Note: the PDK is modified. The flow below ran on IHP SG13G2 with a modified .lib file, in which the cells' delays, pin capacitances and power were randomly rescaled. The results are therefore not those of the original IHP SG13G2. The other PDK files (.lef, .gds, wire RC) are unchanged.

$ cat src/rtl/isa_shared_pkg.sv
// isa_shared: sequencer state, trap cause encodings and decoder no-op codes
package isa_shared;
  typedef enum logic [2:0] {S_FETCH, S_DECODE, S_EXEC, S_MEM, S_WB, S_TRAP} seq_state_t;
  typedef enum logic [1:0] {TC_NONE, TC_ILLEGAL, TC_CONFLICT, TC_TIMEOUT} trap_cause_t;
  localparam logic [2:0] ALU_NOP = 3'd0;
  localparam logic [2:0] IMM_NOP = 3'd0;
  function automatic logic is_wait_state(seq_state_t s);
    return s == S_FETCH || s == S_MEM;
  endfunction
endpackage

$ cat src/rtl/ack_timer.sv
// ack_timer: counts consecutive waiting cycles, expired flags the last allowed one
module ack_timer #(
  parameter int LIMIT = 16
) (
  input  logic clk,
  input  logic rst,
  input  logic clear,
  input  logic count,
  output logic expired
);
  localparam int W = LIMIT > 1 ? $clog2(LIMIT) : 1;
  logic [W-1:0] cnt;
  assign expired = cnt == W'(LIMIT - 1);
  always_ff @(posedge clk)
    if (rst || clear) cnt <= '0;
    else if (count && !expired) cnt <= cnt + 1'b1;
endmodule

$ cat src/rtl/core_sequencer.sv
// core_sequencer: multi-cycle fetch/decode/execute/memory/writeback control with fault trapping
module core_sequencer
  import isa_shared::*;
#(
  parameter int DATA_WIDTH  = 32,
  parameter int ACK_TIMEOUT = 16
) (
  input  logic                  clk,
  input  logic                  rst,
  output logic                  imem_req,
  output logic [DATA_WIDTH-1:0] imem_addr,
  input  logic                  imem_ack,
  input  logic [DATA_WIDTH-1:0] imem_rdata,
  output logic [DATA_WIDTH-1:0] instr,
  input  logic [2:0]            alu_op,
  input  logic [2:0]            imm_op,
  input  logic                  mem_read,
  input  logic                  mem_write,
  input  logic                  reg_write,
  output logic                  alu_en,
  output logic                  dmem_req,
  output logic                  dmem_we,
  input  logic                  dmem_ack,
  output logic                  rf_we,
  output logic [DATA_WIDTH-1:0] pc,
  output logic [DATA_WIDTH-1:0] instret,
  output logic                  trap,
  output logic [1:0]            trap_cause
);
  seq_state_t  state, next_state;
  trap_cause_t cause, next_cause;
  logic waiting, ack, expired, retire;
  assign waiting = is_wait_state(state);
  assign ack = (state == S_FETCH && imem_ack) || (state == S_MEM && dmem_ack);
  // an ack on the expiring cycle clears the timer instead of trapping
  ack_timer #(.LIMIT(ACK_TIMEOUT)) u_timer (
    .clk(clk),
    .rst(rst),
    .clear(!waiting || ack),
    .count(waiting && !ack),
    .expired(expired)
  );
  assign imem_req   = state == S_FETCH;
  assign imem_addr  = pc;
  assign alu_en     = state == S_EXEC;
  assign dmem_req   = state == S_MEM;
  assign dmem_we    = dmem_req && mem_write;
  assign rf_we      = state == S_WB;
  assign trap       = state == S_TRAP;
  assign trap_cause = cause;
  always_comb begin
    next_state = state;
    next_cause = cause;
    retire     = 1'b0;
    case (state)
      S_FETCH: begin
        next_state = imem_ack ? S_DECODE : expired ? S_TRAP : S_FETCH;
        next_cause = !imem_ack && expired ? TC_TIMEOUT : cause;
      end
      S_DECODE: begin
        next_state = (alu_op == ALU_NOP && imm_op == IMM_NOP) || (mem_read && mem_write) ? S_TRAP : S_EXEC;
        next_cause = alu_op == ALU_NOP && imm_op == IMM_NOP ? TC_ILLEGAL :
                     mem_read && mem_write ? TC_CONFLICT : cause;
      end
      S_EXEC: begin
        next_state = mem_read || mem_write ? S_MEM : reg_write ? S_WB : S_FETCH;
        retire     = !(mem_read || mem_write || reg_write);
      end
      S_MEM: begin
        next_state = dmem_ack ? (mem_read ? S_WB : S_FETCH) : expired ? S_TRAP : S_MEM;
        next_cause = !dmem_ack && expired ? TC_TIMEOUT : cause;
        retire     = dmem_ack && !mem_read;
      end
      S_WB: begin
        next_state = S_FETCH;
        retire     = 1'b1;
      end
      S_TRAP: next_state = S_TRAP;
      default: next_state = S_FETCH;
    endcase
  end
  always_ff @(posedge clk)
    if (rst) begin
      state   <= S_FETCH;
      cause   <= TC_NONE;
      pc      <= '0;
      instr   <= '0;
      instret <= '0;
    end else begin
      state <= next_state;
      cause <= next_cause;
      if (state == S_FETCH && imem_ack) instr <= imem_rdata;
      if (retire) begin
        pc      <= pc + DATA_WIDTH'(4);
        instret <= instret + DATA_WIDTH'(1);
      end
    end
endmodule

$ cat config.mk
export PLATFORM = ihp-sg13g2
export DESIGN_NAME = core_sequencer
export DESIGN_NICKNAME = d
export VERILOG_FILES = /design/src/rtl/isa_shared_pkg.sv /design/src/rtl/ack_timer.sv /design/src/rtl/core_sequencer.sv
export SDC_FILE = /design/constraint.sdc
export NUM_CORES = 1
export LEC_CHECK = 0
export BUFFER_PORTS_ARGS = -buffer_cell sg13g2_buf_2
export CORE_ASPECT_RATIO = 0.75
export CORE_MARGIN = 25
export CORE_UTILIZATION = 35
export CTS_CLUSTER_SIZE = 4
export DETAILED_ROUTE_END_ITERATION = 16
export LIB_FILES = /design/modified/sg13g2_stdcell_typ_1p20V_25C.lib
export MAX_ROUTING_LAYER = Metal4
export SYNTH_ARGS = -nofsm -noshare
export SYNTH_HDL_FRONTEND = slang
export SYNTH_SLANG_ARGS = --single-unit
$ cat constraint.sdc
create_clock -name clk -period 2.7 [get_ports clk]
set_clock_uncertainty 0.1 [all_clocks]
set_input_delay 0.27 -clock clk [delete_from_list [all_inputs] [get_ports clk]]
set_output_delay 0.27 -clock clk [all_outputs]
set_load 0.005 [all_outputs]
$ cat ihp-sg13g2_excerpts/config.mk
# Some lines of ihp-sg13g2/config.mk
# A value set with ?= is a default, which the design's own settings replace.
export DONT_USE_CELLS += \
sg13g2_lgcp_1 \
sg13g2_sighold \
sg13g2_slgcp_1 \
sg13g2_dfrbp_2
export IO_PLACER_V ?= Metal2
export IO_PLACER_H ?= Metal3
export CORE_MARGIN ?= 17.5
export PLACE_DENSITY ?= 0.65
export MIN_ROUTING_LAYER    ?= Metal2
export MAX_ROUTING_LAYER    ?= Metal5
$ cat ihp-sg13g2_excerpts/tech.lef
# Some lines of ihp-sg13g2/lef/sg13g2_tech.lef
LAYER Metal2
  TYPE ROUTING ;
  DIRECTION VERTICAL ;
  PITCH 0.48 ;
  WIDTH 0.20 ;
END Metal2
LAYER Metal3
  TYPE ROUTING ;
  DIRECTION HORIZONTAL ;
  PITCH 0.42 ;
  WIDTH 0.20 ;
END Metal3
LAYER Metal4
  TYPE ROUTING ;
  DIRECTION VERTICAL ;
  PITCH 0.48 ;
  WIDTH 0.20 ;
END Metal4
LAYER Metal5
  TYPE ROUTING ;
  DIRECTION HORIZONTAL ;
  PITCH 0.42 ;
  WIDTH 0.20 ;
END Metal5
# Some lines of ihp-sg13g2/lef/sg13g2_stdcell.lef
SITE CoreSite
  CLASS CORE ;
  SIZE 0.48 BY 3.78 ;
END CoreSite
$ cat ihp-sg13g2_excerpts/setRC.tcl
# Some lines of ihp-sg13g2/setRC.tcl
# kohm/um and pF/um, for estimates until the routed wires are extracted.
set_layer_rc -layer Metal2 -resistance 2.53519E-03 -capacitance 1.69121E-04
set_layer_rc -layer Metal3 -resistance 1.54329E-03 -capacitance 1.82832E-04
set_layer_rc -layer Metal4 -resistance 6.31424E-04 -capacitance 1.66454E-04
set_layer_rc -layer Metal5 -resistance 6.84051E-04 -capacitance 8.57431E-05
set_wire_rc -signal -resistance 2.07259E-03 -capacitance 1.73072E-04
set_wire_rc -clock -resistance 2.48603E-03 -capacitance 1.44812E-04
$ cat ihp-sg13g2_excerpts/modified/cells.lib
/* modified .lib (not the original values) */
/* Excerpt of the modified library that the flow read. It holds, for a selection of cell families,
   the type with the most instances after synthesis (run 1). It also covers part of the worst setup
   path after synthesis (run 1). Some of that path's arcs have their delay table, with only the
   index points near the path's slews and loads. Where several tables fit an arc's edges, the
   slowest sets its delay; tables that set no delay on this path are left out. Further tables are
   examples, with their first few index points only. Other cells, attributes and tables are omitted.
   */
/* /design/modified/sg13g2_stdcell_typ_1p20V_25C.lib (modified) */
library (sg13g2_stdcell_typ_1p20V_25C) {
  delay_model : table_lookup;
  capacitive_load_unit (1,pf);
  leakage_power_unit : "1pW";
  time_unit : "1ns";
  voltage_unit : "1V";
  nom_voltage : 1.2;
  power_lut_template (POWER_7x7ds1) {
    variable_1 : input_transition_time;
    variable_2 : total_output_net_capacitance;
  }
  lu_table_template (TIMING_DELAY_7x7ds1) {
    variable_1 : input_net_transition;
    variable_2 : total_output_net_capacitance;
  }
  power_lut_template (passive_POWER_7x1ds1) {
    variable_1 : input_transition_time;
  }
  cell (sg13g2_a21oi_1) {
    area : 9.072;
    cell_leakage_power : 68.6862;
    pin (Y) {
      direction : "output";
      function : "!((A1*A2)+B1)";
      max_capacitance : 0.3;
      timing () {
        related_pin : "A1";
        timing_sense : negative_unate;
        timing_type : combinational;
        cell_rise (TIMING_DELAY_7x7ds1) {
          index_1 ("0.0186, 0.0966");
          index_2 ("0.001, 0.0234, 0.039");
          values ( \
            "0.0455029, 0.173342, 0.260674", \
            "0.0704684, 0.204827, 0.29257" \
          );
        }
      }
    }
    pin (A1) {
      direction : "input";
      capacitance : 0.00385782;
      rise_capacitance : 0.00382198;
      fall_capacitance : 0.00389366;
    }
    pin (A2) {
      direction : "input";
      capacitance : 0.00390335;
      rise_capacitance : 0.00396265;
      fall_capacitance : 0.00384404;
    }
    pin (B1) {
      direction : "input";
      capacitance : 0.00368421;
      rise_capacitance : 0.00377446;
      fall_capacitance : 0.00359397;
    }
  }
  cell (sg13g2_and2_1) {
    area : 9.072;
    cell_leakage_power : 75.6855;
    pin (X) {
      direction : "output";
      function : "(A*B)";
      max_capacitance : 0.3;
    }
    pin (A) {
      direction : "input";
      capacitance : 0.00325448;
      rise_capacitance : 0.00325679;
      fall_capacitance : 0.00325215;
    }
    pin (B) {
      direction : "input";
      capacitance : 0.00324623;
      rise_capacitance : 0.00331456;
      fall_capacitance : 0.00317791;
    }
  }
  cell (sg13g2_and4_1) {
    area : 14.5152;
    pin (X) {
      direction : "output";
      function : "(A*B*C*D)";
      max_capacitance : 0.3;
      timing () {
        related_pin : "B";
        timing_sense : positive_unate;
        timing_type : combinational;
        cell_rise (TIMING_DELAY_7x7ds1) {
          index_1 ("0.174, 0.3294");
          index_2 ("0.001, 0.0234, 0.039");
          values ( \
            "0.16431, 0.241623, 0.28314", \
            "0.197549, 0.277548, 0.319385" \
          );
        }
      }
    }
    pin (A) {
      direction : "input";
      capacitance : 0.00303331;
      rise_capacitance : 0.00301619;
      fall_capacitance : 0.00305042;
    }
    pin (B) {
      direction : "input";
      capacitance : 0.00319461;
      rise_capacitance : 0.00323873;
      fall_capacitance : 0.00315048;
    }
    pin (C) {
      direction : "input";
      capacitance : 0.00318872;
      rise_capacitance : 0.00324476;
      fall_capacitance : 0.00313268;
    }
    pin (D) {
      direction : "input";
      capacitance : 0.00319891;
      rise_capacitance : 0.00326703;
      fall_capacitance : 0.00313078;
    }
  }
  cell (sg13g2_buf_1) {
    area : 7.2576;
    cell_leakage_power : 63.9839;
    pin (X) {
      direction : "output";
      function : "A";
      max_capacitance : 0.3;
    }
    pin (A) {
      direction : "input";
      capacitance : 0.00205968;
      rise_capacitance : 0.00208638;
      fall_capacitance : 0.00203299;
    }
  }
  cell (sg13g2_buf_8) {
    area : 23.5872;
    pin (X) {
      direction : "output";
      function : "A";
      max_capacitance : 2.4;
      timing () {
        related_pin : "A";
        timing_sense : positive_unate;
        timing_type : combinational;
        cell_rise (TIMING_DELAY_7x7ds1) {
          index_1 ("0.0186, 0.0966, 0.174");
          index_2 ("0.001, 0.1872");
          values ( \
            "0.0765424, 0.176334", \
            "0.12834, 0.229742", \
            "0.162038, 0.266131" \
          );
        }
      }
    }
    pin (A) {
      direction : "input";
      capacitance : 0.00779486;
      rise_capacitance : 0.00792505;
      fall_capacitance : 0.00766468;
    }
  }
  cell (sg13g2_dfrbpq_1) {
    area : 48.9888;
    cell_leakage_power : 214.417;
    pin (Q) {
      direction : "output";
      function : "IQ";
      max_capacitance : 0.3;
      timing () {
        related_pin : "CLK";
        timing_sense : non_unate;
        timing_type : rising_edge;
        cell_rise (TIMING_DELAY_7x7ds1) {
          index_1 ("0.0186, 0.0966, 0.174");
          index_2 ("0.001, 0.0234");
          values ( \
            "0.207895, 0.294669", \
            "0.257864, 0.345404", \
            "0.292004, 0.379383" \
          );
        }
      }
    }
    pin (CLK) {
      direction : "input";
      capacitance : 0.0025758;
      rise_capacitance : 0.0027615;
      fall_capacitance : 0.00235916;
      internal_power () {
        rise_power (passive_POWER_7x1ds1) {
          index_1 ("0.0186, 0.0966");
          values ( \
            "0.0118201, 0.0114067" \
          );
        }
      }
    }
    pin (D) {
      direction : "input";
      capacitance : 0.00132025;
      rise_capacitance : 0.00131086;
      fall_capacitance : 0.00132964;
    }
    pin (RESET_B) {
      direction : "input";
      capacitance : 0.00473059;
      rise_capacitance : 0.00473983;
      fall_capacitance : 0.00472289;
    }
    ff (IQ,IQN) {
      clear : "RESET_B'";
      clocked_on : "CLK";
      next_state : "D";
    }
  }
  cell (sg13g2_inv_1) {
    area : 5.4432;
    cell_leakage_power : 30.2415;
    pin (Y) {
      direction : "output";
      function : "!(A)";
      max_capacitance : 0.3;
      timing () {
        related_pin : "A";
        timing_sense : negative_unate;
        timing_type : combinational;
        cell_rise (TIMING_DELAY_7x7ds1) {
          index_1 ("0.0186, 0.0966");
          index_2 ("0.001, 0.0234, 0.039");
          values ( \
            "0.0230325, 0.0950845, 0.143513", \
            "0.0446134, 0.142664, 0.193023" \
          );
        }
      }
    }
    pin (A) {
      direction : "input";
      capacitance : 0.00318287;
      rise_capacitance : 0.00324031;
      fall_capacitance : 0.00312544;
    }
  }
  cell (sg13g2_mux2_1) {
    area : 18.144;
    cell_leakage_power : 162.584;
    pin (X) {
      direction : "output";
      function : "(!S*A0)+(S*A1)";
      max_capacitance : 0.3;
      timing () {
        related_pin : "A0";
        timing_sense : positive_unate;
        timing_type : combinational;
        cell_rise (TIMING_DELAY_7x7ds1) {
          index_1 ("0.0186, 0.0966, 0.174");
          index_2 ("0.001, 0.0234");
          values ( \
            "0.115866, 0.219437", \
            "0.16795, 0.272008", \
            "0.203392, 0.308761" \
          );
        }
      }
    }
    pin (A0) {
      direction : "input";
      capacitance : 0.00255811;
      rise_capacitance : 0.00259717;
      fall_capacitance : 0.00251903;
    }
    pin (A1) {
      direction : "input";
      capacitance : 0.00265384;
      rise_capacitance : 0.00269275;
      fall_capacitance : 0.00261493;
    }
    pin (S) {
      direction : "input";
      capacitance : 0.00464629;
      rise_capacitance : 0.00468886;
      fall_capacitance : 0.00460371;
    }
  }
  cell (sg13g2_nand2_1) {
    area : 7.2576;
    cell_leakage_power : 51.9972;
    pin (Y) {
      direction : "output";
      function : "!(A*B)";
      max_capacitance : 0.3;
      internal_power () {
        related_pin : "B";
        rise_power (POWER_7x7ds1) {
          index_1 ("0.0186, 0.0966, 0.174");
          index_2 ("0.001, 0.0234");
          values ( \
            "0.00235932, 0.00253777", \
            "0.00217481, 0.00237313", \
            "0.00231552, 0.00229854" \
          );
        }
      }
    }
    pin (A) {
      direction : "input";
      capacitance : 0.00268391;
      rise_capacitance : 0.00272271;
      fall_capacitance : 0.00264512;
    }
    pin (B) {
      direction : "input";
      capacitance : 0.00276965;
      rise_capacitance : 0.00287931;
      fall_capacitance : 0.00265999;
    }
  }
  cell (sg13g2_nand4_1) {
    area : 10.8864;
    pin (Y) {
      direction : "output";
      function : "!(A*B*C*D)";
      max_capacitance : 0.3;
      timing () {
        related_pin : "C";
        timing_sense : negative_unate;
        timing_type : combinational;
        cell_fall (TIMING_DELAY_7x7ds1) {
          index_1 ("0.0186, 0.0966, 0.174");
          index_2 ("0.001, 0.0234, 0.039");
          values ( \
            "0.114033, 0.370244, 0.546654", \
            "0.15097, 0.413427, 0.590437", \
            "0.176779, 0.450965, 0.628975" \
          );
        }
      }
    }
    pin (A) {
      direction : "input";
      capacitance : 0.00267006;
      rise_capacitance : 0.0026993;
      fall_capacitance : 0.00264081;
    }
    pin (B) {
      direction : "input";
      capacitance : 0.00279962;
      rise_capacitance : 0.00288949;
      fall_capacitance : 0.00270973;
    }
    pin (C) {
      direction : "input";
      capacitance : 0.00281704;
      rise_capacitance : 0.00291873;
      fall_capacitance : 0.00271534;
    }
    pin (D) {
      direction : "input";
      capacitance : 0.00278939;
      rise_capacitance : 0.00290278;
      fall_capacitance : 0.002676;
    }
  }
  cell (sg13g2_nor2_1) {
    area : 7.2576;
    cell_leakage_power : 38.1448;
    pin (Y) {
      direction : "output";
      function : "!(A+B)";
      max_capacitance : 0.3;
      timing () {
        related_pin : "B";
        timing_sense : negative_unate;
        timing_type : combinational;
        cell_rise (TIMING_DELAY_7x7ds1) {
          index_1 ("0.0186, 0.0966");
          index_2 ("0.001, 0.0234");
          values ( \
            "0.0382792, 0.181315", \
            "0.0629838, 0.219443" \
          );
        }
      }
    }
    pin (A) {
      direction : "input";
      capacitance : 0.00270621;
      rise_capacitance : 0.00268084;
      fall_capacitance : 0.00273157;
    }
    pin (B) {
      direction : "input";
      capacitance : 0.00259796;
      rise_capacitance : 0.00266357;
      fall_capacitance : 0.00253235;
    }
  }
  cell (sg13g2_nor4_2) {
    area : 21.7728;
    pin (Y) {
      direction : "output";
      function : "!(A+B+C+D)";
      max_capacitance : 0.6;
      timing () {
        related_pin : "A";
        timing_sense : negative_unate;
        timing_type : combinational;
        cell_rise (TIMING_DELAY_7x7ds1) {
          index_1 ("0.0966, 0.174, 0.3294");
          index_2 ("0.001, 0.0468");
          values ( \
            "0.147593, 0.44509", \
            "0.165579, 0.466186", \
            "0.190012, 0.503252" \
          );
        }
      }
    }
    pin (A) {
      direction : "input";
      capacitance : 0.0051254;
      rise_capacitance : 0.00506619;
      fall_capacitance : 0.00518461;
    }
    pin (B) {
      direction : "input";
      capacitance : 0.00508827;
      rise_capacitance : 0.00507283;
      fall_capacitance : 0.00510371;
    }
    pin (C) {
      direction : "input";
      capacitance : 0.00504813;
      rise_capacitance : 0.00507313;
      fall_capacitance : 0.00502313;
    }
    pin (D) {
      direction : "input";
      capacitance : 0.00492523;
      rise_capacitance : 0.00508963;
      fall_capacitance : 0.00476084;
    }
  }
  cell (sg13g2_o21ai_1) {
    area : 9.072;
    cell_leakage_power : 96.2464;
    pin (Y) {
      direction : "output";
      function : "!((A1+A2)*B1)";
      max_capacitance : 0.3;
      timing () {
        related_pin : "A1";
        timing_sense : negative_unate;
        timing_type : combinational;
        cell_rise (TIMING_DELAY_7x7ds1) {
          index_1 ("0.0186, 0.0966");
          index_2 ("0.001, 0.0234, 0.039");
          values ( \
            "0.082215, 0.275061, 0.40711", \
            "0.117278, 0.314919, 0.447317" \
          );
        }
      }
    }
    pin (A1) {
      direction : "input";
      capacitance : 0.00313554;
      rise_capacitance : 0.00322169;
      fall_capacitance : 0.0030494;
    }
    pin (A2) {
      direction : "input";
      capacitance : 0.00310676;
      rise_capacitance : 0.00328061;
      fall_capacitance : 0.0029329;
    }
    pin (B1) {
      direction : "input";
      capacitance : 0.00298496;
      rise_capacitance : 0.00306865;
      fall_capacitance : 0.00290127;
    }
  }
  cell (sg13g2_or3_1) {
    area : 12.7008;
    cell_leakage_power : 54.8653;
    pin (X) {
      direction : "output";
      function : "(A+B+C)";
      max_capacitance : 0.3;
      timing () {
        related_pin : "A";
        timing_sense : positive_unate;
        timing_type : combinational;
        cell_rise (TIMING_DELAY_7x7ds1) {
          index_1 ("0.0186, 0.0966");
          index_2 ("0.001, 0.0234, 0.039");
          values ( \
            "0.075531, 0.15467, 0.205811", \
            "0.123367, 0.202968, 0.254062" \
          );
        }
      }
    }
    pin (A) {
      direction : "input";
      capacitance : 0.0031909;
      rise_capacitance : 0.00320392;
      fall_capacitance : 0.0031779;
    }
    pin (B) {
      direction : "input";
      capacitance : 0.00310898;
      rise_capacitance : 0.00315419;
      fall_capacitance : 0.00306378;
    }
    pin (C) {
      direction : "input";
      capacitance : 0.00295579;
      rise_capacitance : 0.00307425;
      fall_capacitance : 0.00283734;
    }
  }
  cell (sg13g2_tiehi) {
    area : 7.2576;
    cell_leakage_power : 29.6137;
    pin (L_HI) {
      direction : "output";
      function : "1";
    }
  }
  cell (sg13g2_xor2_1) {
    area : 14.5152;
    cell_leakage_power : 68.3823;
    pin (X) {
      direction : "output";
      function : "(A^B)";
      max_capacitance : 0.3;
      timing () {
        related_pin : "B";
        timing_sense : positive_unate;
        timing_type : combinational;
        when : "!A";
        cell_fall (TIMING_DELAY_7x7ds1) {
          index_1 ("0.0186, 0.0966, 0.174");
          index_2 ("0.001, 0.0234");
          values ( \
            "0.112541, 0.197208", \
            "0.155927, 0.242602", \
            "0.185472, 0.274328" \
          );
        }
      }
      internal_power () {
        related_pin : "B";
        rise_power (POWER_7x7ds1) {
          index_1 ("0.0186, 0.0966, 0.174");
          index_2 ("0.001, 0.0234");
          values ( \
            "0.0105386, 0.00991763", \
            "0.0095051, 0.00942276", \
            "0.00927426, 0.00930567" \
          );
        }
      }
    }
    pin (A) {
      direction : "input";
      capacitance : 0.00758376;
      rise_capacitance : 0.00767402;
      fall_capacitance : 0.00749348;
    }
    pin (B) {
      direction : "input";
      capacitance : 0.00677901;
      rise_capacitance : 0.00688614;
      fall_capacitance : 0.00667187;
    }
  }
}
The following results are with the modified .lib, not the original.
# Use of the excerpt's cells after synthesis (run 1)
synth_cell_usage:
  columns: ["lib_cell", "n", "area_um2"]
  rows:
  - ["dfrbpq_1", 103, 5045.8]
  - ["nand2_1", 83, 602.4]
  - ["nor2_1", 67, 486.3]
  - ["buf_1", 58, 420.9]
  - ["a21oi_1", 43, 390.1]
  - ["xor2_1", 38, 551.6]
  - ["nand4_1", 32, 348.4]
  - ["and2_1", 26, 235.9]
  - ["inv_1", 17, 92.5]
  - ["o21ai_1", 12, 108.9]
  - ["buf_8", 7, 165.1]
  - ["and4_1", 7, 101.6]
  - ["or3_1", 7, 88.9]
  - ["nor4_2", 1, 21.8]
  - ["mux2_1", 1, 18.1]
  - ["tiehi", 1, 7.3]
  - ["types not in the excerpt (18)", 92, 1006.8]
  - ["all cells", 595, 9692.4]

# Slew, load and delay along the worst setup path after synthesis (run 1)
# OpenSTA, ideal clock, no wires.
synth_launch:
  path_type: "register -> register"
  launch_clk_at_ns: 0.0000
synth_arcs:
  columns: ["lib_cell", "arc", "edges", "input_transition_ns", "load_pF", "arc_delay_ns", "out_arrival_ns"]
  rows:
  - ["dfrbpq_1", "CLK->Q", "rise->rise", 0.0000, 0.0209, 0.2730, 0.2730]
  - ["nand4_1", "C->Y", "rise->fall", 0.1246, 0.0110, 0.2799, 0.5529]
  - ["nor4_2", "A->Y", "fall->rise", 0.2421, 0.0177, 0.2881, 0.8410]
  - ["and4_1", "B->X", "rise->rise", 0.2344, 0.0079, 0.2015, 1.0424]
  - ["buf_8", "A->X", "rise->rise", 0.0556, 0.0289, 0.1162, 1.1587]
  - ["nand4_1", "C->Y", "rise->fall", 0.0404, 0.0067, 0.1897, 1.3483]
  - ["xor2_1", "B->X", "fall->fall", 0.1611, 0.0025, 0.1866, 1.5349]
  - ["nor2_1", "B->Y", "fall->rise", 0.0851, 0.0013, 0.0615, 1.5964]
synth_capture:
  arrival_time_ns: 1.5964
  required_ns: 2.4343
  slack_ns: 0.8379

The following results are with the modified .lib, not the original.
==> impl_metrics.xml, run 1 <==
<?xml version="1.0" encoding="UTF-8"?>
<metrics>
  <group name="outcome">
    <metric name="result_of_the_run" unit="">finished, violations left</metric>
    <metric name="violations" unit="">max-fanout violations</metric>
  </group>
  <group name="routing">
    <metric name="metal4RoutedLength" unit="um">162</metric>
    <metric name="detailroute.via_count" unit="">4675</metric>
    <metric name="wl_metal2" unit="um">12060</metric>
    <metric name="drt_wirelength" unit="um">22870</metric>
    <metric name="detailedRoute.firstIterationViolations" unit="">156</metric>
    <metric name="wl_metal3" unit="um">10650</metric>
    <metric name="detail-route-antenna-nets" unit="">0</metric>
    <metric name="detail_route.first_pass.iterations" unit="">5</metric>
    <metric name="route.detailed.drc" unit="">0</metric>
    <metric name="post_detailed_route_wirelength_per_cell" unit="um">25.33</metric>
    <metric name="drt-vias-per-instance" unit="">5.177</metric>
  </group>
  <group name="synthesis">
    <metric name="synth.distinct_cells" unit="">34</metric>
    <metric name="postSynthCellCount" unit="">595</metric>
    <metric name="synth_top_cell_area_share" unit="%">52.06</metric>
    <metric name="synth.yosys.seq_area_share" unit="%">52.06</metric>
    <metric name="ys.flop_type" unit="">sg13g2_dfrbpq_1</metric>
    <metric name="synth_warnings" unit="">1</metric>
    <metric name="mean_post_synth_cell_area" unit="um2">16.29</metric>
    <metric name="synthTopCellsByArea" unit="">sg13g2_dfrbpq_1 (52%), sg13g2_nand2_1 (6.2%), sg13g2_xor2_1 (5.7%)</metric>
    <metric name="yosys.area.top_type" unit="">sg13g2_dfrbpq_1</metric>
    <metric name="synth_area" unit="um2">9693</metric>
    <metric name="yosys_register_bits" unit="">103</metric>
  </group>
  <group name="finish">
    <metric name="insertedDiodeCount" unit="">0</metric>
    <metric name="design.final.nets" unit="">941</metric>
    <metric name="layout-drive-gt1-share" unit="%">23.48</metric>
    <metric name="area_delta_synth_final" unit="%">34.80</metric>
    <metric name="design_area" unit="um2">13070</metric>
    <metric name="stdcell_count" unit="">903</metric>
    <metric name="utilization_after_layout" unit="%">48.78</metric>
  </group>
  <group name="worst_hold_path">
    <metric name="hold_path_end" unit="">state[2]$_SDFF_PP0_</metric>
    <metric name="hold_path_depth" unit="">4</metric>
    <metric name="min_path_type" unit="">in -&gt; reg</metric>
    <metric name="origin_of_the_worst_min_delay_path" unit="">reg_write</metric>
  </group>
  <group name="place">
    <metric name="placed_cells_incl_taps" unit="">845</metric>
    <metric name="post-dp-hpwl" unit="um">17850</metric>
    <metric name="buffer_ports.inserted" unit="">176</metric>
    <metric name="placedInstanceArea" unit="um2">11710</metric>
    <metric name="gpl.final_weighted_congestion" unit="">0.7146</metric>
  </group>
  <group name="global_route">
    <metric name="grt_start_max_net_pins" unit="">17</metric>
    <metric name="grt_antenna_before_repair" unit="">0</metric>
    <metric name="gr-usage-all-layers" unit="%">8.879</metric>
    <metric name="first_global_vias" unit="">4970</metric>
    <metric name="overflow" unit="">0</metric>
    <metric name="grt_pass1_wl" unit="um">34160</metric>
  </group>
  <group name="clocking">
    <metric name="cts.reportedPaths.clkPinSlew" unit="ps">40</metric>
    <metric name="postcts_setup_bufs" unit="">0</metric>
    <metric name="clock_latency" unit="ps">400</metric>
    <metric name="clock_tree.root_cell" unit="">sg13g2_buf_8</metric>
    <metric name="cts-root-to-sink-buffers" unit="">2</metric>
    <metric name="cts_resized" unit="">0</metric>
    <metric name="clock-sinks" unit="">103</metric>
    <metric name="cts_tree" unit="">done</metric>
    <metric name="numCtsBuffers" unit="">17</metric>
    <metric name="cts-htree-levels" unit="">4</metric>
  </group>
  <group name="setup_path">
    <metric name="critical_path.startpoint_type" unit="">register</metric>
    <metric name="levels_on_crit_path" unit="">7</metric>
    <metric name="reg2reg_setup_slack" unit="ps">520</metric>
    <metric name="required" unit="ps">2840</metric>
    <metric name="crit_family" unit="">simple AND/OR/NAND/NOR gates</metric>
    <metric name="cp_num_buf_inv" unit="">1</metric>
    <metric name="path_class" unit="">reg -&gt; reg</metric>
    <metric name="regToRegStartpoint" unit="">state[0]$_SDFF_PP0_</metric>
    <metric name="r2r-end" unit="">instret[15]$_SDFFE_PP0P_</metric>
    <metric name="critical-path-slowest-cell" unit="">sg13g2_dfrbpq_1</metric>
    <metric name="timing.critical_path.fanout_max" unit="">8</metric>
    <metric name="critical_path.cell_chain" unit="">nand3b_1 -&gt; nor2_1 -&gt; or3_1 -&gt; buf_1 -&gt; nand4_1 -&gt; xor2_1 -&gt; nor2_1</metric>
    <metric name="crit_arrival" unit="ps">2310</metric>
    <metric name="cp_slowest_stage_delay" unit="ps">320</metric>
    <metric name="cp_common_cell" unit="">sg13g2_nor2_1</metric>
    <metric name="cp-end-kind" unit="">register</metric>
    <metric name="timing.reg2reg.worst_path_depth" unit="">7</metric>
  </group>
  <group name="sta">
    <metric name="max_slew.worst_pin.slew" unit="ps">645.5</metric>
    <metric name="finalSetupViolations" unit="">0</metric>
    <metric name="number_of_max_fanout_violations_in_the_final_report" unit="">1</metric>
    <metric name="fin_crit_sh" unit="%">80.61</metric>
    <metric name="timing_max_transition_violations_final" unit="">0</metric>
    <metric name="unrepaired_setup_endpoints_after_global_routing" unit="">no</metric>
    <metric name="finalCriticalPeriod" unit="ps">2177</metric>
    <metric name="report.final.hold_viol_count" unit="">0</metric>
    <metric name="final.setup.tns" unit="ps">0</metric>
    <metric name="max-slew-margin-rel" unit="%">74.25</metric>
    <metric name="fmaxAchievable" unit="MHz">459.4</metric>
  </group>
  <group name="power_and_ir_drop">
    <metric name="leakage" unit="uW">0.4771</metric>
    <metric name="internal" unit="uW">3742</metric>
    <metric name="comb_power_share" unit="%">6.6</metric>
    <metric name="power.share.clock" unit="%">40.6</metric>
    <metric name="switching_power" unit="uW">590.7</metric>
    <metric name="sequentialPowerShare" unit="%">52.8</metric>
    <metric name="p_per_area" unit="nW/um2">331.7</metric>
    <metric name="power_switching_share" unit="%">13.63</metric>
    <metric name="ir_drop" unit="uV">6338</metric>
    <metric name="design_power_total" unit="uW">4333</metric>
  </group>
  <group name="floorplan">
    <metric name="design.portCount" unit="">181</metric>
    <metric name="die_width" unit="um">242.2</metric>
    <metric name="chipHeight" unit="um">194.1</metric>
    <metric name="core-area" unit="um2">26790</metric>
    <metric name="rows" unit="">37</metric>
    <metric name="initial_utilization" unit="%">36.19</metric>
    <metric name="tapcell.inserted" unit="">0</metric>
    <metric name="dieArea" unit="um2">47010</metric>
  </group>
  <group name="flow_run">
    <metric name="cap_viol_max_count" unit="">0</metric>
  </group>
</metrics>
[placed cells by master (no fill, tap or decap), drive strengths merged, types with 7 or more instances in the layout]
cell | synthesis | final
a21oi | 43 | 43
and2 | 26 | 26
and4 | 7 | 7
buf | 72 | 243
dfrbpq | 103 | 103
dlygate4sd3 | 0 | 32
inv | 18 | 18
nand2 | 84 | 84
nand3 | 27 | 27
nand4 | 32 | 32
nor2 | 67 | 67
nor3 | 9 | 9
nor4 | 9 | 9
o21ai | 12 | 12
or3 | 7 | 7
tiehi | 1 | 103
xnor2 | 15 | 15
xor2 | 38 | 38
[through the flow]
| step | setup slack (ps) | hold WS (ps) |
|---|---|---|
| 2_1_floorplan | 837.9 | 246.3 |
| 3_3_place_gp | 485.4 | 268.3 |
| 3_5_place_dp | 411.2 | 274.4 |
| 4_1_cts | 499.6 | 2.544 |
| 5_1_grt | 301.5 | 111.2 |
| 6_report | 523.5 | 130.7 |
[cell usage after synthesis (7+ instances only)]
cell	count
sg13g2_a21oi_1	43
sg13g2_and2_1	26
sg13g2_and4_1	7
sg13g2_buf_1	58
sg13g2_buf_8	7
sg13g2_dfrbpq_1	103
sg13g2_inv_1	17
sg13g2_nand2_1	83
sg13g2_nand3_1	27
sg13g2_nand4_1	32
sg13g2_nor2_1	67
sg13g2_nor3_1	8
sg13g2_nor4_1	8
sg13g2_o21ai_1	12
sg13g2_or3_1	7
sg13g2_xnor2_1	15
sg13g2_xor2_1	38
[state kept, by name, indices dropped and copies added, names as in the netlist]
signal / flops
instr: 32
instret: 32
imem_addr: 30
u_timer.cnt: 4
state: 3
trap_cause: 2
[layer usage]
metal   track usage, %  part of all wire, %  vias up
Metal1               -                    -     2534
Metal2           14.96                   53     2096
Metal3           11.03                   47       45
Metal4               0                 0.71        0
Metal5               -                    0        -
[tightest hold or removal path, delay by kind of cell]
kind	cells	cell delay [ps]
AOI/OAI and AO/OA	2	160
buffers and inverters	1	90
and+or+nand+nor	1	70
[how the worst max path moves through the flow]
stage	from	to	slack, ps
6_report	state[0]$_SDFF_PP0_	instret[15]$_SDFFE_PP0P_	520
5_1_grt	state[0]$_SDFF_PP0_	instret[19]$_SDFFE_PP0P_	300
4_1_cts	state[0]$_SDFF_PP0_	instret[15]$_SDFFE_PP0P_	500
3_5_place_dp	mem_read	imem_addr[12]$_SDFFE_PP0P_	410
3_3_place_gp	mem_read	imem_addr[11]$_SDFFE_PP0P_	490
2_1_floorplan	imem_addr[11]$_SDFFE_PP0P_	imem_addr[25]$_SDFFE_PP0P_	840
[cell type report]
| type | instances | area, um2 |
|---|---|---|
| tie cells | 107 | 776.6 |
| clock buffers | 26 | 831.0 |
| flip-flops and latches | 103 | 5046 |
| inverters | 18 | 99.79 |
| repair buffers | 249 | 2440 |
| fillers | 1580 | 13720 |
| multi-input cells | 400 | 3872 |
[cell families (layout without fill, tap and decap cells)]
group                  after synthesis  count (layout)  share of synthesized area, %
AO/OA/AOI/OAI                       62              62                         6.008
XOR/XNOR                            53              53                         7.937
buffers and inverters               90             293                         7.844
flip-flops                         103             103                         52.06
multiplexers                         1               1                        0.1872
other                                2             107                        0.1498
AND/OR/NAND/NOR                    284             284                         25.81
[power groups by stage]
stage	Clock, uW	Combinational, uW	Sequential, uW
after floorplan	0	135	2320
after CTS	1790	282	2290
after global routing	1850	316	2290
after global placement	0	244	2320
final	1760	285	2290
after detailed placement	0	246	2320
[what timing repair did]
action                     4_1_cts  5_1_grt
hold buffers                    31        1
hold endpoints to repair        31        1
setup endpoints to repair        0        0
(Power assumes the default switching activity.)
==> inputs of run 2 (changes only) <==
Clock period 2.7 ns to 2 ns, I/O delays scaled along.
The following results are with the modified .lib, not the original.
==> run 2 against run 1 <==
Effect of this change: the flow still finishes with violations (max-fanout violations); cell count up 5.3%; critical endpoint is now instret[21]$_SDFFE_PP0P_; register-to-register slack worse by 420 ps; die area unchanged; sequential power up 35%; power up 35%; setup slack worse by 420 ps.
==> impl_metrics.xml, run 2 (synthesis gave the netlist of run 1 again) <==
<?xml version="1.0" encoding="UTF-8"?>
<metrics>
  <group name="global_route">
    <metric name="overflow" unit="">0</metric>
    <metric name="grt_antenna_before_repair" unit="">0</metric>
    <metric name="grt_pass1_wl" unit="um">35250</metric>
    <metric name="first_global_vias" unit="">5131</metric>
    <metric name="grt_start_max_net_pins" unit="">17</metric>
    <metric name="gr-usage-all-layers" unit="%">9.189</metric>
  </group>
  <group name="setup_path">
    <metric name="crit_arrival" unit="ps">2020</metric>
    <metric name="cp_slowest_stage_delay" unit="ps">290</metric>
    <metric name="path_class" unit="">reg -&gt; reg</metric>
    <metric name="timing.reg2reg.worst_path_depth" unit="">7</metric>
    <metric name="critical-path-slowest-cell" unit="">sg13g2_dfrbpq_1</metric>
    <metric name="timing.critical_path.fanout_max" unit="">7</metric>
    <metric name="required" unit="ps">2130</metric>
    <metric name="cp-end-kind" unit="">register</metric>
    <metric name="critical_path.startpoint_type" unit="">register</metric>
    <metric name="critical_path.cell_chain" unit="">nand4_1 -&gt; nor3_2 -&gt; inv_2 -&gt; nor4_1 -&gt; buf_1 -&gt; nand3_1 -&gt; a21oi_1</metric>
  </group>
  <group name="routing">
    <metric name="detailroute.via_count" unit="">4766</metric>
    <metric name="drt-vias-per-instance" unit="">5.012</metric>
    <metric name="post_detailed_route_wirelength_per_cell" unit="um">24.43</metric>
    <metric name="detail_route.first_pass.iterations" unit="">4</metric>
    <metric name="drt_wirelength" unit="um">23230</metric>
    <metric name="detail-route-antenna-nets" unit="">0</metric>
    <metric name="detailedRoute.firstIterationViolations" unit="">176</metric>
    <metric name="route.detailed.drc" unit="">0</metric>
  </group>
  <group name="clocking">
    <metric name="clock-sinks" unit="">103</metric>
    <metric name="clock_tree.root_cell" unit="">sg13g2_buf_8</metric>
    <metric name="cts_tree" unit="">done</metric>
    <metric name="cts-root-to-sink-buffers" unit="">2</metric>
    <metric name="numCtsBuffers" unit="">17</metric>
    <metric name="clock_latency" unit="ps">410</metric>
    <metric name="cts.reportedPaths.clkPinSlew" unit="ps">40</metric>
    <metric name="cts-htree-levels" unit="">4</metric>
  </group>
  <group name="outcome">
    <metric name="violations" unit="">max-fanout violations</metric>
    <metric name="result_of_the_run" unit="">finished, violations left</metric>
  </group>
  <group name="finish">
    <metric name="layout-drive-gt1-share" unit="%">23.34</metric>
    <metric name="sequential_cell_area" unit="um2">5049</metric>
    <metric name="final_cell_mix" unit="">sg13g2_buf_2 (188), sg13g2_tiehi (103), sg13g2_dfrbpq_1 (101), sg13g2_nand2_1 (83), sg13g2_buf_1 (80)</metric>
    <metric name="design_area" unit="um2">13490</metric>
    <metric name="area_delta_synth_final" unit="%">39.22</metric>
    <metric name="design.final.nets" unit="">989</metric>
    <metric name="layout_commonest_cell" unit="">sg13g2_buf_2</metric>
    <metric name="nFillCells" unit="">1575</metric>
    <metric name="area_taken_by_multi_input_logic_gates" unit="um2">3885</metric>
    <metric name="insertedDiodeCount" unit="">0</metric>
  </group>
  <group name="sta">
    <metric name="timing_max_transition_violations_final" unit="">0</metric>
    <metric name="fmaxAchievable" unit="MHz">528.1</metric>
    <metric name="finalSetupViolations" unit="">0</metric>
    <metric name="unrepaired_setup_endpoints_after_global_routing" unit="">yes</metric>
    <metric name="fin_crit_sh" unit="%">94.67</metric>
    <metric name="final.setup.tns" unit="ps">0</metric>
    <metric name="number_of_max_fanout_violations_in_the_final_report" unit="">1</metric>
    <metric name="report.final.hold_viol_count" unit="">0</metric>
    <metric name="finalCriticalPeriod" unit="ps">1893</metric>
    <metric name="max-slew-margin-rel" unit="%">87.16</metric>
    <metric name="max_slew.worst_pin.slew" unit="ps">321.9</metric>
  </group>
  <group name="floorplan">
    <metric name="dieArea" unit="um2">47010</metric>
    <metric name="tapcell.inserted" unit="">0</metric>
    <metric name="design.portCount" unit="">181</metric>
    <metric name="die_width" unit="um">242.2</metric>
    <metric name="core-area" unit="um2">26790</metric>
    <metric name="initial_utilization" unit="%">36.19</metric>
    <metric name="rows" unit="">37</metric>
    <metric name="chipHeight" unit="um">194.1</metric>
  </group>
  <group name="power_and_ir_drop">
    <metric name="p_per_area" unit="nW/um2">434.6</metric>
    <metric name="ir_drop" unit="uV">15550</metric>
    <metric name="leakage" unit="uW">0.4644</metric>
  </group>
  <group name="place">
    <metric name="placedInstanceArea" unit="um2">12070</metric>
    <metric name="gpl.final_weighted_congestion" unit="">0.7190</metric>
    <metric name="buffer_ports.inserted" unit="">176</metric>
    <metric name="post-dp-hpwl" unit="um">18600</metric>
  </group>
  <group name="worst_hold_path">
    <metric name="hold_path_depth" unit="">4</metric>
    <metric name="min_path_type" unit="">in -&gt; reg</metric>
  </group>
  <group name="flow_run">
    <metric name="cap_viol_max_count" unit="">0</metric>
  </group>
</metrics>
[run 2: final timing paths]
kind                                from                     endpoint  slack, ps
max              instret[7]$_SDFFE_PP0P_     instret[21]$_SDFFE_PP0P_        110
min                            reg_write          state[2]$_SDFF_PP0_         70
max reg2reg      instret[7]$_SDFFE_PP0P_     instret[21]$_SDFFE_PP0P_        110
min reg2reg  u_timer.cnt[2]$_SDFFE_PP0P_  u_timer.cnt[2]$_SDFFE_PP0P_        290
[run 2: cell type report]
cell class	instances	area share (%)
sequential	103	37.42
multi-input combinational	400	28.79
timing repair buffer	297	21.12
clock buffer	26	6.158
tie	107	5.755
inverter	18	0.7530
[run 2: stage by stage]
stage,worst slack [ps],total power (uW),hold slack (ps),util (%),cells
floorplan,137.9,3308,236.2,-,700
global placement,71.18,3474,270.0,45.07,888
detailed placement,16.48,3479,276.2,45.07,888
CTS,6.223,5902,31.62,50.13,946
global route,-14.26,6041,45.41,50.38,951
finish,106.5,5864,68.11,50.38,951
[run 2: routing by layer]
layer / track usage [%] / routed length (um) / up-vias
Metal5: - / 0 / -
Metal4: 0 / 139 / 0
Metal3: 11.38 / 10830 / 32
Metal2: 15.53 / 12260 / 2103
Metal1: - / - / 2631
[run 2: critical path: cells and delay by family, from the launching register on]
kind / cells / cell delay (ps)
simple gates: 4 / 870
flops: 1 / 290
compound gates: 1 / 100
buf+inv: 2 / 350
[run 2: report_power, final]
group | total, uW | switching [uW] | internal [uW]
Clock | 2370 | 583 | 1780
Combinational | 406 | 189 | 217
Sequential | 3090 | 23.9 | 3070
Total | 5860 | 796 | 5070
[run 2: what timing repair did]
item                                    CTS  global route
hold buffers                             32             0
setup buffers                             0             5
resized for setup                         0             9
hold endpoints to repair                 32             0
endpoints found under the setup margin    0            34
==> inputs of run 3 (changes only) <==
Clock period 2 ns to 1.92 ns, I/O delays scaled along.
The following results are with the modified .lib, not the original.
==> run 3 against run 2 <==
Effect of this change: clock-buffer cell count unchanged; non-clock buffer count increased by 15; critical path type unchanged; flip-flop and latch count unchanged; setup slack got worse by 86 ps; worst hold slack worse by 19 ps; fmax down 0.30%; largest power group unchanged; the run still ends with max-fanout violations unresolved.
==> impl_metrics.xml, run 3 (synthesis gave the netlist of run 1 again) <==
<?xml version="1.0" encoding="UTF-8"?>
<metrics>
  <group name="outcome">
    <metric name="result_of_the_run" unit="">finished, violations left</metric>
    <metric name="violations" unit="">max-fanout violations</metric>
  </group>
  <group name="sta">
    <metric name="fin_crit_sh" unit="%">98.91</metric>
    <metric name="report.final.hold_viol_count" unit="">0</metric>
    <metric name="timing_max_transition_violations_final" unit="">0</metric>
    <metric name="finalCriticalPeriod" unit="ps">1899</metric>
    <metric name="fmaxAchievable" unit="MHz">526.6</metric>
    <metric name="max-slew-margin-rel" unit="%">88.10</metric>
    <metric name="number_of_max_fanout_violations_in_the_final_report" unit="">1</metric>
    <metric name="unrepaired_setup_endpoints_after_global_routing" unit="">yes</metric>
    <metric name="final.setup.tns" unit="ps">0</metric>
    <metric name="max_slew.worst_pin.slew" unit="ps">298.4</metric>
    <metric name="finalSetupViolations" unit="">0</metric>
    <metric name="worst_hold_slack" unit="ps">49.06</metric>
  </group>
  <group name="clocking">
    <metric name="cts.reportedPaths.clkPinSlew" unit="ps">40</metric>
    <metric name="clock_latency" unit="ps">410</metric>
    <metric name="clock_tree.root_cell" unit="">sg13g2_buf_8</metric>
    <metric name="cts_tree" unit="">done</metric>
    <metric name="cts-root-to-sink-buffers" unit="">2</metric>
    <metric name="numCtsBuffers" unit="">17</metric>
    <metric name="cts-htree-levels" unit="">4</metric>
    <metric name="clock-sinks" unit="">103</metric>
  </group>
  <group name="finish">
    <metric name="design.final.nets" unit="">1004</metric>
    <metric name="area_delta_synth_final" unit="%">42.25</metric>
    <metric name="final_cell_mix" unit="">sg13g2_buf_2 (191), sg13g2_tiehi (103), sg13g2_dfrbpq_1 (100), sg13g2_buf_1 (86), sg13g2_nand2_1 (83)</metric>
    <metric name="layout-drive-gt1-share" unit="%">24.33</metric>
    <metric name="layout_commonest_cell" unit="">sg13g2_buf_2</metric>
    <metric name="insertedDiodeCount" unit="">0</metric>
  </group>
  <group name="setup_path">
    <metric name="regToRegStartpoint" unit="">state[1]$_SDFF_PP0_</metric>
    <metric name="timing.critical_path.fanout_max" unit="">8</metric>
    <metric name="critical_path.startpoint_type" unit="">register</metric>
    <metric name="path_class" unit="">reg -&gt; reg</metric>
    <metric name="cp_common_cell" unit="">sg13g2_nand4_1</metric>
    <metric name="critical-path-slowest-cell" unit="">sg13g2_dfrbpq_2</metric>
    <metric name="required" unit="ps">2070</metric>
    <metric name="reg2reg_setup_slack" unit="ps">20</metric>
    <metric name="cp-end-kind" unit="">register</metric>
    <metric name="r2r-end" unit="">imem_addr[25]$_SDFFE_PP0P_</metric>
    <metric name="critical_path.cell_chain" unit="">nor2b_2 -&gt; buf_1 -&gt; nand4_1 -&gt; nand3b_1 -&gt; buf_8 -&gt; buf_16 -&gt; nand4_1 -&gt; xor2_1 -&gt; nor2_1</metric>
    <metric name="crit_arrival" unit="ps">2050</metric>
    <metric name="cp_slowest_stage_delay" unit="ps">270</metric>
    <metric name="timing.reg2reg.worst_path_depth" unit="">9</metric>
  </group>
  <group name="global_route">
    <metric name="overflow" unit="">0</metric>
    <metric name="top_usage_layer_grt" unit="">Metal2</metric>
    <metric name="global_route.usage.metal4" unit="%">0.08513</metric>
    <metric name="grt_util_metal2" unit="%">15.68</metric>
    <metric name="gr-usage-metal3" unit="%">10.83</metric>
    <metric name="grt_start_max_net_pins" unit="">17</metric>
    <metric name="gr-usage-all-layers" unit="%">9.043</metric>
    <metric name="grt_pass1_wl" unit="um">34810</metric>
    <metric name="grt_antenna_before_repair" unit="">0</metric>
    <metric name="first_global_vias" unit="">5072</metric>
  </group>
  <group name="routing">
    <metric name="route.detailed.drc" unit="">0</metric>
    <metric name="detailroute.via_count" unit="">4864</metric>
    <metric name="post_detailed_route_wirelength_per_cell" unit="um">24.33</metric>
    <metric name="detail-route-antenna-nets" unit="">0</metric>
    <metric name="drt-vias-per-instance" unit="">5.035</metric>
    <metric name="drt_wirelength" unit="um">23500</metric>
    <metric name="detail_route.first_pass.iterations" unit="">4</metric>
    <metric name="detailedRoute.firstIterationViolations" unit="">157</metric>
  </group>
  <group name="floorplan">
    <metric name="core-area" unit="um2">26790</metric>
    <metric name="rows" unit="">37</metric>
    <metric name="die_width" unit="um">242.2</metric>
    <metric name="dieArea" unit="um2">47010</metric>
    <metric name="chipHeight" unit="um">194.1</metric>
    <metric name="design.portCount" unit="">181</metric>
    <metric name="initial_utilization" unit="%">36.19</metric>
    <metric name="tapcell.inserted" unit="">0</metric>
  </group>
  <group name="worst_hold_path">
    <metric name="hold_path_depth" unit="">4</metric>
    <metric name="origin_of_the_worst_min_delay_path" unit="">reg_write</metric>
    <metric name="min_path_type" unit="">in -&gt; reg</metric>
    <metric name="hold_path_end" unit="">state[2]$_SDFF_PP0_</metric>
  </group>
  <group name="place">
    <metric name="buffer_ports.inserted" unit="">176</metric>
    <metric name="post-dp-hpwl" unit="um">18660</metric>
    <metric name="gpl.final_weighted_congestion" unit="">0.7188</metric>
  </group>
  <group name="power_and_ir_drop">
    <metric name="comb_power_share" unit="%">7.4</metric>
    <metric name="p_per_area" unit="nW/um2">444.8</metric>
    <metric name="internal" unit="uW">5309</metric>
    <metric name="switching_power" unit="uW">823.8</metric>
    <metric name="power_switching_share" unit="%">13.43</metric>
    <metric name="power.share.clock" unit="%">40.1</metric>
    <metric name="ir_drop" unit="uV">15440</metric>
    <metric name="sequentialPowerShare" unit="%">52.5</metric>
    <metric name="leakage" unit="uW">0.4577</metric>
  </group>
  <group name="flow_run">
    <metric name="cap_viol_max_count" unit="">0</metric>
  </group>
</metrics>
## run 3: final cells by class
class	instances	area [um2]
Timing Repair Buffer	312	3124
Clock buffer	26	831.0
Fill cell	1576	13000
Multi-Input combinational cell	400	3905
Sequential cell	103	5051
Tie cell	107	776.6
Inverter	18	99.79
## run 3: through the flow
stage	instance area [um2]	worst slack, ps	cells	utilization, %	total power [uW]
after floorplan	10450	57.87	700	-	3446
after global placement	12190	16.87	895	45.50	3642
after detailed placement	12190	-37.98	896	45.53	3646
after CTS	13570	6.805	956	50.65	6174
after global routing	13790	-102.1	966	51.47	6312
final	13790	20.87	966	51.47	6133
## run 3: critical path, delay by kind of cell (launching register included)
family,cells,cell delay (ps)
XOR/XNOR,1,200
AND/OR/NAND/NOR,5,730
buffers and inverters,3,430
flip-flops,1,270
## run 3: how the worst max path moves through the flow
stage / slack, ps / cells past startpoint / start / to
6_report: 20 / 9 / state[1]$_SDFF_PP0_ / imem_addr[25]$_SDFFE_PP0P_
5_1_grt: -100 / 9 / state[1]$_SDFF_PP0_ / imem_addr[25]$_SDFFE_PP0P_
4_1_cts: 7 / 8 / state[1]$_SDFF_PP0_ / instret[15]$_SDFFE_PP0P_
3_5_place_dp: -40 / 9 / mem_read / imem_addr[7]$_SDFFE_PP0P_
3_3_place_gp: 20 / 8 / state[1]$_SDFF_PP0_ / instret[11]$_SDFFE_PP0P_
2_1_floorplan: 60 / 7 / imem_addr[11]$_SDFFE_PP0P_ / imem_addr[25]$_SDFFE_PP0P_
## run 3: timing repair
action / CTS / global route
endpoints found under the hold margin: 32 / 0
setup buffers: 2 / 10
hold buffers: 32 / 0
endpoints found under the setup margin: 6 / 39
pin swaps: 4 / 12
resized for setup: 2 / 19
gates cloned: 0 / 0
## run 3: power by group through the flow
stage / logic (uW) / clock network, uW / registers, uW
floorplan: 190 / 0 / 3260
global placement: 383 / 0 / 3260
detailed placement: 386 / 0 / 3260
CTS: 442 / 2510 / 3220
global route: 498 / 2590 / 3220
finish: 454 / 2460 / 3220
## run 3: routing by layer
metal / routed length, um / share of wire [%] / vias to the layer above
Metal1: - / - / 2659
Metal4: 249 / 1.1 / 0
Metal3: 10570 / 45 / 49
Metal2: 12680 / 54 / 2156
Metal5: 0 / 0 / -
